==> config.mk <==
export PLATFORM = asap7
export DESIGN_NAME = issue_ctrl
export DESIGN_NICKNAME = d
export VERILOG_FILES = /design/src/rtl/issue_ctrl.sv
export SDC_FILE = /design/constraint.sdc
export NUM_CORES = 1
export LEC_CHECK = 0
export ABC_AREA = 1
export ABC_CLOCK_PERIOD_IN_PS = 585
export BUFFER_PORTS_ARGS = -buffer_cell BUFx2_ASAP7_75t_R
export CORE_MARGIN = 2.5
export CORE_UTILIZATION = 30
export CORNER = TC
export CTS_BUF_LIST = BUFx8_ASAP7_75t_R
export CTS_CLUSTER_DIAMETER = 25
export DETAILED_ROUTE_END_ITERATION = 10
export GPL_TIMING_DRIVEN = 0
export PLACE_DENSITY = 0.5
export SYNTH_ARGS = -nofsm -noshare
export SYNTH_HDL_FRONTEND = slang
export SYNTH_SLANG_ARGS = --single-unit
==> constraint.sdc <==
# times in ps, capacitances in fF
create_clock -name clk -period 585 [get_ports clk]
set_input_delay 0 -clock clk [delete_from_list [all_inputs] [get_ports clk]]
set_output_delay 0 -clock clk [all_outputs]
set_load 1 [all_outputs]
==> src/rtl/issue_ctrl.sv <==
// rtl/issue_ctrl.sv - one-entry issue holding register with register/memory scoreboard.
// Optional stall counter enabled by defining ISSUE_CTRL_PERF_EN.
module issue_ctrl (
  input  logic        clk,
  input  logic        rst_n,
  input  logic        in_valid,
  output logic        in_ready,
  input  logic [4:0]  in_rd,
  input  logic [4:0]  in_rs1,
  input  logic [4:0]  in_rs2,
  input  logic        in_uses_rs2,
  input  logic        in_reg_write,
  input  logic        in_load_store,
  output logic        out_valid,
  input  logic        out_ready,
  output logic [4:0]  out_rd,
  output logic [4:0]  out_rs1,
  output logic [4:0]  out_rs2,
  output logic        out_reg_write,
  output logic        out_load_store,
  input  logic        wb_valid,
  input  logic [4:0]  wb_rd,
  input  logic        mem_done,
  input  logic        flush,
  output logic [31:0] busy_vec,
  output logic        mem_busy,
  output logic [15:0] stall_cycles
);

  typedef enum logic {
    EMPTY = 1'b0,
    FULL  = 1'b1
  } state_t;

  state_t      state;
  state_t      state_nxt;
  logic        held_uses_rs2;
  logic [31:0] wb_clr;
  logic [31:0] issue_set;
  logic [31:0] eff_busy;
  logic [31:0] busy_nxt;
  logic        eff_mem_busy;
  logic        mem_busy_nxt;
  logic        hazard;
  logic        issue;
  logic        capture;

  // Writeback and mem_done are bypassed so a waiting entry can issue in the retire cycle.
  always_comb begin
    wb_clr       = wb_valid ? (32'h1 << wb_rd) : 32'h0;
    eff_busy     = busy_vec & ~wb_clr;
    eff_mem_busy = mem_busy & ~mem_done;
    hazard       = eff_busy[out_rs1]
                 | (held_uses_rs2 & eff_busy[out_rs2])
                 | (out_reg_write & eff_busy[out_rd])
                 | (out_load_store & eff_mem_busy);
  end

  always_comb begin
    out_valid = (state == FULL) & ~hazard & ~flush;
    issue     = out_valid & out_ready;
    in_ready  = rst_n & ~flush & ((state == EMPTY) | issue);
    capture   = in_valid & in_ready;
  end

  always_comb begin
    state_nxt = state;
    if (flush) begin
      state_nxt = EMPTY;
    end else if (capture) begin
      state_nxt = FULL;
    end else if (issue) begin
      state_nxt = EMPTY;
    end
  end

  always_ff @(posedge clk or negedge rst_n) begin
    if (!rst_n) begin
      state <= EMPTY;
    end else begin
      state <= state_nxt;
    end
  end

  always_ff @(posedge clk or negedge rst_n) begin
    if (!rst_n) begin
      out_rd         <= 5'd0;
      out_rs1        <= 5'd0;
      out_rs2        <= 5'd0;
      held_uses_rs2  <= 1'b0;
      out_reg_write  <= 1'b0;
      out_load_store <= 1'b0;
    end else if (capture) begin
      out_rd         <= in_rd;
      out_rs1        <= in_rs1;
      out_rs2        <= in_rs2;
      held_uses_rs2  <= in_uses_rs2;
      out_reg_write  <= in_reg_write;
      out_load_store <= in_load_store;
    end
  end

  // Set is applied after clear so an issue colliding with a retire keeps the bit; x0 is never tracked.
  always_comb begin
    issue_set    = (issue & out_reg_write & (out_rd != 5'd0)) ? (32'h1 << out_rd) : 32'h0;
    busy_nxt     = ((busy_vec & ~wb_clr) | issue_set) & 32'hFFFF_FFFE;
    mem_busy_nxt = eff_mem_busy | (issue & out_load_store);
  end

  always_ff @(posedge clk or negedge rst_n) begin
    if (!rst_n) begin
      busy_vec <= 32'h0;
      mem_busy <= 1'b0;
    end else begin
      busy_vec <= busy_nxt;
      mem_busy <= mem_busy_nxt;
    end
  end

`ifdef ISSUE_CTRL_PERF_EN
  logic [15:0] stall_q;

  always_ff @(posedge clk or negedge rst_n) begin
    if (!rst_n) begin
      stall_q <= 16'h0000;
    end else if ((state == FULL) && !flush && !issue && (stall_q != 16'hFFFF)) begin
      stall_q <= stall_q + 16'd1;
    end
  end

  assign stall_cycles = stall_q;
`else
  assign stall_cycles = 16'h0000;
`endif

endmodule
==> results.tsv, run 1 <==
stage	metric	value	unit
die	core.rowCount	58	
worst_setup_path	crit_chain	BUFx2 > INVx2 > NOR2x1 > INVx1 > OA21x2 > NAND3x1 > NAND2x1 > AO21x1 > NAND2x1 > NAND3x1 > NOR2x1 > BUFx3 > NAND2x1 > OAI21x1	
timing	clock_skew	3.97	ps
timing	setup-violations-final	0	
clock_network	htreeDepth	2	
run_status	status	finished with violations	
power_and_ir_drop	p_leak	64.2	nW
worst_setup_path	cp_common_cell	NAND2x1	
global_routing	grt_use_total	6.40	%
die	die_h	21.0	um
route	drc	0	
timing	period_share	82.7	%
die	core_area	250	um^2
timing	holdWs	-5.71	ps
clock_network	clk_latency	53	ps
place	dp_hpwl	1940	um
worst_setup_path	critPathLaunchType	register	
die	die_w	21.0	um
worst_setup_path	cp.arrival	516	ps
layout	drive_gt1_share	28.9	%
worst_setup_path	end_kind	register	
timing	relSlewSlack	15.7	%
layout	fin_nets	864	
route	ant_nets	0	
logic_synthesis	seq_area_frac_synth	25.0	%
route	drt_iter0_markers	123	
logic_synthesis	syn_area_per_cell	0.121	um^2
logic_synthesis	ys_seq_elements	51	
route	drt_wl_total	2360	um
layout	fillers	1409	
clock_network	cts_buffer_depth	2	
logic_synthesis	ys.flop_type	DFFASRHQNx1	
layout	fin_cells	951	
worst_setup_path	critPathMaxStageDelay	56	ps
clock_network	cts.repair.resized	0	
place	portBuffers	76	
global_routing	grt_pass1_vias	5585	
die	io_pins	98	
die	start_util	30.8	%
global_routing	grt_pass1_wl	3450	um
route	dr.pass1.iters	3	
worst_setup_path	slowest_stage	DFFASRHQNx1	
clock_network	clk_pin_slew	22	ps
worst_setup_path	worstPathMaxFanout	10	
worst_setup_path	worst_ep_required_time	617	ps
timing	rsz0062_at_grt	false	
logic_synthesis	syn-cell-area	77.2	um^2
clock_network	clockRootBuffer	BUFx8	
layout	antenna_cells	0	
route	wire_per_inst	2.48	um
logic_synthesis	yosys_warnings	1	
timing	max_slew.worst_pin.slew	270	ps
route	vias	6120	
worst_setup_path	r2r_start	out_rd[1]	
worst_setup_path	critPathKind	register to register	
timing	finalSetupTns	0	ps
clock_network	cts.sinks	51	
layout	syn_to_final_growth	21.1	%
place	post-place-cells	898	
place	place.gp.congestion	0.588	
logic_synthesis	synth_cell_types	34	
route	vias_per_cell	6.44	
global_routing	gr-total-overflow	0	
worst_setup_path	startpoint	out_rd[1]	
run_status	violations	negative hold slack	
logic_synthesis	postSynthCellCount	640	
clock_network	cts_tree	done	
min_path	hold_class	primary input to asynchronous set/reset pin	
power_and_ir_drop	p_per_area	5290	mW/mm^2
job	cap_viol_max_count	0	
timing	slew_viol_final	0	
clock_network	numCtsBuffers	5	
timing	hold_violations	2	
timing	timing.fmax	2070	MHz
clock_network	cts_setup_buffers	0	
die	die_area	443	um^2
power_and_ir_drop	ir_drop	1690	uV
timing	period_minus_slack	484	ps
logic_synthesis	async_flop_share	100	%
global_routing	grt_max_degree	53	
==> metal layers <==
metal,up-vias,GRT usage [%],wire [um]
M7,-,0,0
M6,0,0,0
M5,0,1.78,102
M4,67,1.86,180
M3,292,13.2,1150
M2,3388,14.0,926
M1,2373,-,-
==> worst max-delay path, delay by kind of cell (launching register included) <==
kind,cells,cell delay (ps)
simple gates,7,187
buf+inv,4,130
compound gates,3,80
flops,1,56
==> report_power, final <==
group | leakage, nW | internal, W | switching (W)
registers | 8.34 | 0.000101 | 0.0000148
clock network | 1.63 | 0.0000329 | 0.0000421
logic | 54.2 | 0.000106 | 0.000197
total | 64.2 | 0.000240 | 0.000254
==> Yosys cell counts (5+ instances only) <==
cell,number,area share [%]
AND2x2,8,0.91
AOI21x1,73,11
AOI22x1,5,0.94
AND3x1,18,2.0
BUFx3,7,0.79
NAND2x1,80,9.1
BUFx2,44,4.2
NOR2x1,40,4.5
NAND3x1,35,7.3
NOR3x1,7,1.5
OA21x2,5,0.66
AO21x1,15,1.7
INVx2,13,0.98
NOR2x2,5,0.94
OAI21x1,107,16
INVx1,82,4.6
DFFASRHQNx1,51,25
NAND2x2,14,2.6
==> sequential cells by signal (all words and copies together), names as in the netlist <==
signal,flops
busy_vec,31
out_rd,5
out_rs1,5
out_rs2,5
held_uses_rs2,1
mem_busy,1
out_load_store,1
out_reg_write,1
state,1
==> area by class of cell <==
cell class,instances,area [um^2],area share (%)
multi-input cells,427,47.6,50.9
flip-flops and latches,51,19.3,20.7
repair buffers,121,8.82,9.43
plain buffers,61,5.45,5.83
inverters,99,4.71,5.04
well taps,116,3.38,3.62
tie cells,68,2.97,3.18
clock buffers,5,0.875,0.935
clock inverters,3,0.335,0.359
==> placed cells by master (no fill, tap or decap), types with 7 or more instances in the layout <==
master / Yosys / final
AO21x1: 15 / 15
DFFASRHQNx1: 51 / 51
AND3x1: 18 / 18
TIELOx1: 1 / 17
NOR2x1: 40 / 40
TIEHIx1: 1 / 51
NAND2x1: 80 / 80
AND2x2: 8 / 8
NAND2x2: 14 / 14
AOI21x1: 73 / 73
NAND3x1: 35 / 35
NOR3x1: 7 / 7
BUFx2: 44 / 165
INVx1: 82 / 82
OAI21x1: 107 / 107
INVx2: 13 / 13
BUFx3: 7 / 7
==> through the flow <==
step	instance area, um^2	utilization, %	power (W)	worst slack [ps]
after global routing	93.5	37.4	0.000518	89.5
after CTS	93.5	37.4	0.000499	109
final	93.5	37.4	0.000495	101
after floorplan	80.1	-	0.000355	172
after detailed placement	89.0	35.6	0.000419	108
after global placement	89.0	35.6	0.000419	109
==> kinds of logic (layout without fill, tap and decap cells) <==
family | count (synthesis) | after routing | share of synthesized area (%)
DFF | 51 | 51 | 25.0
AOI/OAI and AO/OA | 213 | 213 | 32.0
other | 2 | 68 | 0.113
and+or+nand+nor | 214 | 214 | 29.7
buffers and inverters | 160 | 289 | 13.2
==> final timing paths <==
check                      cells after the start  slack, ps             end
min in group clk                               4          3    busy_vec[24]
max in group asynchronous                      2        517    busy_vec[27]
hold reg to reg                                3         73  out_load_store
hold / removal                                 2         -6   out_reg_write
setup reg to reg                              14        101    busy_vec[30]
setup / recovery                              14        101    busy_vec[30]
==> what timing repair did <==
| action | in CTS | in global routing |
|---|---|---|
| endpoints found under the setup margin | 0 | 0 |
| hold buffers | 45 | 0 |
| hold endpoints to repair | 36 | 0 |
No activity file was read; power rests on OpenSTA's default activity.
==> run 2, diff against run 1 <==
ABC_CLOCK_PERIOD_IN_PS = 400   (was 585)
PLACE_DENSITY = 0.51   (was 0.5)
clock period = 400 ps   (was 585 ps; I/O delays follow)
==> results.tsv, run 2 (synthesized netlist as in run 1, its figures left out) <==
stage	metric	value	unit	change
place	place.gp.congestion	0.579		was 0.588
job	cap_viol_max_count	0		unchanged
power_and_ir_drop	p_per_area	7820	mW/mm^2	was 5290 mW/mm^2
worst_setup_path	critPathLaunchType	register		unchanged
timing	period_share	96.7	%	
worst_setup_path	end_kind	output pin		was register
place	dp_hpwl	1940	um	about the same
layout	fillers	1400		was 1409
timing	holdWs	2.71	ps	was -5.71 ps
clock_network	clk_pin_slew	23	ps	was 22 ps
layout	final_util	39.2	%	was 37.4%
timing	hold_violations	0		was 2
worst_setup_path	crit_family	buffers and inverters		was simple AND/OR/NAND/NOR gates
clock_network	clockRootBuffer	BUFx8		unchanged
route	dr.pass1.iters	4		was 3
route	drc	0		unchanged
route	vias	6400		was 6120
layout	design_area	98.1	um^2	was 93.5 um^2
die	io_pins	98		unchanged
global_routing	grt_use_total	6.47	%	was 6.40%
timing	slew_viol_final	0		unchanged
timing	clock_skew	4.21	ps	was 3.97 ps
worst_setup_path	critPathMaxStageDelay	62	ps	was 56 ps
global_routing	grt_pass1_wl	3480	um	was 3450 um
place	pre_cts_slack	-41.0	ps	was 108 ps
die	die_area	443	um^2	unchanged
die	start_util	30.8	%	unchanged
route	m4_length	233	um	was 180 um
layout	antenna_cells	0		unchanged
clock_network	clk_latency	53	ps	about the same
worst_setup_path	slowest_stage	DFFASRHQNx1		unchanged
die	die_h	21.0	um	unchanged
worst_setup_path	critPathBufInv	5		was 4
die	core.rowCount	58		unchanged
run_status	status	completed		was finished with violations
clock_network	htreeDepth	2		unchanged
worst_setup_path	crit_chain	BUFx6f > AND2x4 > BUFx6f > INVx1 > OA211x2 > NAND2x1 > NAND2x1 > AO21x1 > NAND2x1 > NAND3x1 > AOI21x1 > BUFx6f > BUFx3		was BUFx2 > INVx2 > NOR2x1 > INVx1 > OA21x2 > NAND3x1 > NAND2x1 > AO21x1 > NAND2x1 > NAND3x1 > NOR2x1 > BUFx3 > NAND2x1 > OAI21x1
global_routing	gr-total-overflow	0		unchanged
power_and_ir_drop	ir_drop	2020	uV	was 1690 uV
layout	regMostFlops	busy_vec		unchanged
worst_setup_path	critPathKind	register to output pin		was register to register
timing	relSlewSlack	14.4	%	was 15.7%
place	place_area	89.3	um^2	was 89.0 um^2
timing	period_minus_slack	387	ps	
worst_setup_path	worstPathMaxFanout	8		was 10
route	wl_m2	941	um	was 926 um
timing	setup_slack	13.0	ps	was 101 ps
timing	max_slew.worst_pin.slew	274	ps	was 270 ps
route	vias_per_cell	6.50		was 6.44
worst_setup_path	cp.arrival	387	ps	was 516 ps
timing	setup-violations-final	0		unchanged
timing	timing.fmax	2580	MHz	
worst_setup_path	worst_ep_required_time	400	ps	was 617 ps
power_and_ir_drop	p_leak	72.1	nW	was 64.2 nW
route	wire_per_inst	2.48	um	about the same
global_routing	grt_pass1_vias	5691		was 5585
place	portBuffers	76		unchanged
layout	drive_gt1_share	32.3	%	was 28.9%
layout	final_common_cell	BUFx2		unchanged
min_path	hold_class	primary input to register		was primary input to asynchronous set/reset pin
clock_network	cts_buffer_depth	2		unchanged
clock_network	cts.sinks	51		unchanged
die	core_area	250	um^2	unchanged
layout	syn_to_final_growth	27.1	%	was 21.1%
layout	fin_nets	897		was 864
global_routing	grt_max_degree	53		unchanged
route	drt_wl_total	2440	um	was 2360 um
layout	largest_reg_flops	31		unchanged
clock_network	numCtsBuffers	5		unchanged
die	die_w	21.0	um	unchanged
route	m3_length	1150	um	unchanged
route	ant_nets	0		unchanged
layout	final_cell_mix	BUFx2, OAI21x1, NAND2x1		was BUFx2, OAI21x1, INVx1
clock_network	cts_tree	done		unchanged
route	drt_iter0_markers	77		was 123
-- run 2: cell count changes in the layout (fill, tap and decap cells not counted), sizes merged --
| cell | delta |
|---|---|
| NOR2 | +1 |
| BUF | +32 |
-- run 2: through the flow --
step	total power (W)	setup TNS, ps	std cells
finish	0.000767	0	984
global route	0.000800	-1.27	984
CTS	0.000735	-8.14	953
detailed placement	0.000614	-1252	898
global placement	0.000614	-1185	898
floorplan	0.000522	0	706
-- run 2: final timing paths --
path | start | end | slack [ps] | cells past startpoint
min in group asynchronous | rst_n | out_reg_write | 5 | 3
setup / recovery | out_rd[1] | in_ready | 13 | 13
setup reg to reg | out_rd[1] | out_rd[2] | 16 | 14
max in group asynchronous | rst_n | busy_vec[24] | 318 | 3
hold / removal | wb_rd[3] | busy_vec[12] | 3 | 4
hold reg to reg | out_load_store | out_load_store | 71 | 3
-- run 2: where the power goes --
part	switching, W	leakage [nW]	internal (W)
Sequential	0.0000231	8.34	0.000148
Clock	0.0000620	1.63	0.0000481
Combinational	0.000299	62.1	0.000186
-- run 2: tightest hold or removal path, stage by stage --
cell and delay (ps):
BUFx6f 16, NAND3x1 15, OAI21x1 29, OAI21x1 11
-- run 2: layout make-up --
type / count / area (um^2) / share of cell area [%]
Buffer: 60 / 6.43 / 6.55
Clock buffer: 5 / 0.875 / 0.892
Clock inverter: 3 / 0.335 / 0.342
Inverter: 99 / 4.88 / 4.98
Multi-Input combinational cell: 428 / 48.0 / 48.9
Sequential cell: 51 / 19.3 / 19.7
Tap cell: 116 / 3.38 / 3.45
Tie cell: 68 / 2.97 / 3.03
Timing Repair Buffer: 154 / 11.9 / 12.1
-- run 2: layer usage --
metal  up-vias  GRT usage [%]  part of all wire, %
M3         333           12.8                   47
M5           2           2.05                  4.7
M2        3548           14.2                   39
M6           0              0                    0
M7           -              0                    0
M1        2440              -                    -
M4          77           2.36                  9.6
-- run 2: repair_timing --
item	4_1_cts	5_1_grt
setup buffers	3	29
endpoints found under the setup margin	40	42
endpoints found under the hold margin	43	1
hold buffers	44	1
gates resized for setup	16	31
cloned	0	2
pin swaps	2	10
==> run 3, diff against run 2 <==
CORE_UTILIZATION = 50   (was 30)
PLACE_DENSITY = 0.76   (was 0.51)
==> results.tsv, run 3 (synthesized netlist as in run 1, its figures left out) <==
stage	metric	value	unit	change
timing	rsz0062_at_grt	true		
route	drt_iter0_markers	229		was 77
min_path	min_to	state		was busy_vec[12]
worst_setup_path	cp.depth	16		was 13
layout	syn_to_final_growth	25.0	%	was 27.1%
layout	final_cell_mix	BUFx2, OAI21x1, INVx1		was BUFx2, OAI21x1, NAND2x1
power_and_ir_drop	intPower	0.000377	W	was 0.000383 W
layout	multi_input_area	47.9	um^2	was 48.0 um^2
worst_setup_path	critPathLaunchType	register		unchanged
die	die_area	304	um^2	was 443 um^2
layout	regMostFlops	busy_vec		unchanged
worst_setup_path	reg2reg_depth	16		was 14
timing	setup-violations-final	0		unchanged
place	portBuffers	76		unchanged
min_path	worstHoldStart	out_ready		was wb_rd[3]
global_routing	grt_pass1_wl	3290	um	was 3480 um
clock_network	clockRootBuffer	BUFx8		unchanged
die	core_area	150	um^2	was 250 um^2
layout	design_area	96.5	um^2	was 98.1 um^2
timing	period_share	97.9	%	was 96.7%
layout	antenna_cells	0		unchanged
power_and_ir_drop	swShare	50.1	%	about the same
clock_network	htreeDepth	2		unchanged
power_and_ir_drop	p_per_area	7840	mW/mm^2	was 7820 mW/mm^2
layout	fillers	770		was 1400
route	vias_per_cell	6.82		was 6.50
route	dr.pass1.iters	4		unchanged
timing	relSlewSlack	27.1	%	was 14.4%
power_and_ir_drop	p_comb_share	63.1	%	was 63.3%
global_routing	gr-total-overflow	0		unchanged
place	place_area	88.5	um^2	was 89.3 um^2
clock_network	numCtsBuffers	5		unchanged
timing	clock_skew	4.46	ps	was 4.21 ps
route	drt_wl_total	2210	um	was 2440 um
route	ant_nets	0		unchanged
power_and_ir_drop	p_sw	0.000379	W	was 0.000384 W
worst_setup_path	critPathKind	register to register		was register to output pin
die	core.rowCount	45		was 58
die	start_util	51.4	%	was 30.8%
worst_setup_path	r2r_start	out_rd[1]		unchanged
die	io_pins	98		unchanged
power_and_ir_drop	pwr-share-clk	14.4	%	about the same
route	wire_per_inst	2.34	um	was 2.48 um
worst_setup_path	end_kind	register		was output pin
timing	max_slew.worst_pin.slew	233	ps	was 274 ps
clock_network	cts_tree	done		unchanged
layout	fin_nets	884		was 897
worst_setup_path	critPathBufInv	5		unchanged
worst_setup_path	r2r-end	busy_vec[23]		was out_rd[2]
route	vias	6446		was 6400
run_status	status	completed		unchanged
timing	finalSetupTns	0	ps	unchanged
min_path	hold_path_depth	4		unchanged
worst_setup_path	cp.arrival	424	ps	was 387 ps
layout	final_common_cell	BUFx2		unchanged
worst_setup_path	crit_chain	BUFx6f > INVx5 > NOR2x2 > BUFx3 > NAND2x1 > NAND3x1 > OAI21x1 > OAI21x1 > AOI21x1 > NAND2x1 > NAND3x1 > BUFx6f > NOR2x2 > BUFx6f > NAND2x1 > OAI21x1		was BUFx6f > AND2x4 > BUFx6f > INVx1 > OA211x2 > NAND2x1 > NAND2x1 > AO21x1 > NAND2x1 > NAND3x1 > AOI21x1 > BUFx6f > BUFx3
worst_setup_path	r2r_setup_slack	8	ps	was 16 ps
global_routing	grt_max_degree	53		unchanged
min_path	hold_class	primary input to register		unchanged
layout	regArea	19.3	um^2	unchanged
place	dp_hpwl	1730	um	was 1940 um
die	die_w	17.4	um	was 21.0 um
power_and_ir_drop	ir_drop	2520	uV	was 2020 uV
clock_network	cts.sinks	51		unchanged
layout	drive_gt1_share	31.0	%	was 32.3%
timing	period_minus_slack	392	ps	was 387 ps
place	place.gp.congestion	0.618		was 0.579
timing	slew_viol_final	0		unchanged
global_routing	grt_use_total	8.62	%	was 6.47%
die	die_h	17.4	um	was 21.0 um
worst_setup_path	crit_family	simple AND/OR/NAND/NOR gates		was buffers and inverters
timing	hold_violations	0		unchanged
clock_network	cts_buffer_depth	2		unchanged
route	drc	0		unchanged
timing	timing.fmax	2550	MHz	was 2580 MHz
layout	largest_reg_flops	31		unchanged
clock_network	clk_pin_slew	24	ps	was 23 ps
job	cap_viol_max_count	0		unchanged
worst_setup_path	slowest_stage	DFFASRHQNx1		unchanged
power_and_ir_drop	p_seq_share	22.5	%	was 22.3%
worst_setup_path	worstPathMaxFanout	10		was 8
global_routing	grt_pass1_vias	5947		was 5691
clock_network	clk_latency	54	ps	was 53 ps
worst_setup_path	worst_ep_required_time	432	ps	was 400 ps
power_and_ir_drop	p_leak	70.7	nW	was 72.1 nW
worst_setup_path	critPathMaxStageDelay	61	ps	was 62 ps
[run 3: worst min-delay path, delay by kind of cell]
family | cells | cell delay [ps]
AO/OA/AOI/OAI | 1 | 18
buffers and inverters | 1 | 17
AND/OR/NAND/NOR | 2 | 34
[run 3: cell type report]
class	count	area share [%]
Buffer	60	6.65
Clock buffer	5	0.906
Clock inverter	3	0.574
Inverter	99	5.00
Multi-Input combinational cell	427	49.7
Sequential cell	51	20.0
Tap cell	90	2.72
Tie cell	68	3.08
Timing Repair Buffer	142	11.4
[run 3: what timing repair did]
action,CTS,global route
hold buffers,43,0
setup buffers,4,19
gates resized for setup,12,32
pin swaps,2,8
endpoints found under the hold margin,54,0
setup endpoints to repair,39,47
[run 3: metal layers]
metal | GRT usage [%] | routed length, um | vias up
M3 | 18.2 | 1130 | 506
M6 | 0 | 0 | 0
M7 | 0 | 0 | -
M4 | 3.27 | 297 | 92
M2 | 17.3 | 679 | 3435
M5 | 2.88 | 109 | 0
M1 | - | - | 2413
[run 3: how the worst max path moves through the flow]
stage          startpoint      endpoint  slack [ps]
2_1_floorplan   out_rd[0]    out_rs2[3]         0.5
3_3_place_gp     wb_rd[4]     out_rd[0]         -30
3_5_place_dp   out_rs2[0]    out_rs1[0]         -39
4_1_cts         out_rd[0]      in_ready          -3
5_1_grt         out_rd[0]      in_ready          -3
6_report        out_rd[1]  busy_vec[23]           8
[run 3: power groups by stage]
stage / sequential (W) / clock (W) / combinational, W
after floorplan: 0.000170 / 0 / 0.000352
after global placement: 0.000173 / 0 / 0.000429
after detailed placement: 0.000173 / 0 / 0.000434
after CTS: 0.000170 / 0.000108 / 0.000446
after global routing: 0.000172 / 0.000113 / 0.000497
final: 0.000171 / 0.000109 / 0.000477
[run 3: metrics by stage]
stage               hold slack [ps]  power [W]  setup slack (ps)  std cells  utilization, %
floorplan                     -21.2   0.000522             0.533        706               -
detailed placement             29.2   0.000608             -38.6        872            58.9
global placement               28.5   0.000602             -30.0        872            58.9
global route                  0.219   0.000782             -2.76        945            64.2
finish                         1.94   0.000756              8.37        945            64.2
CTS                            1.74   0.000724             -2.84        927            62.4
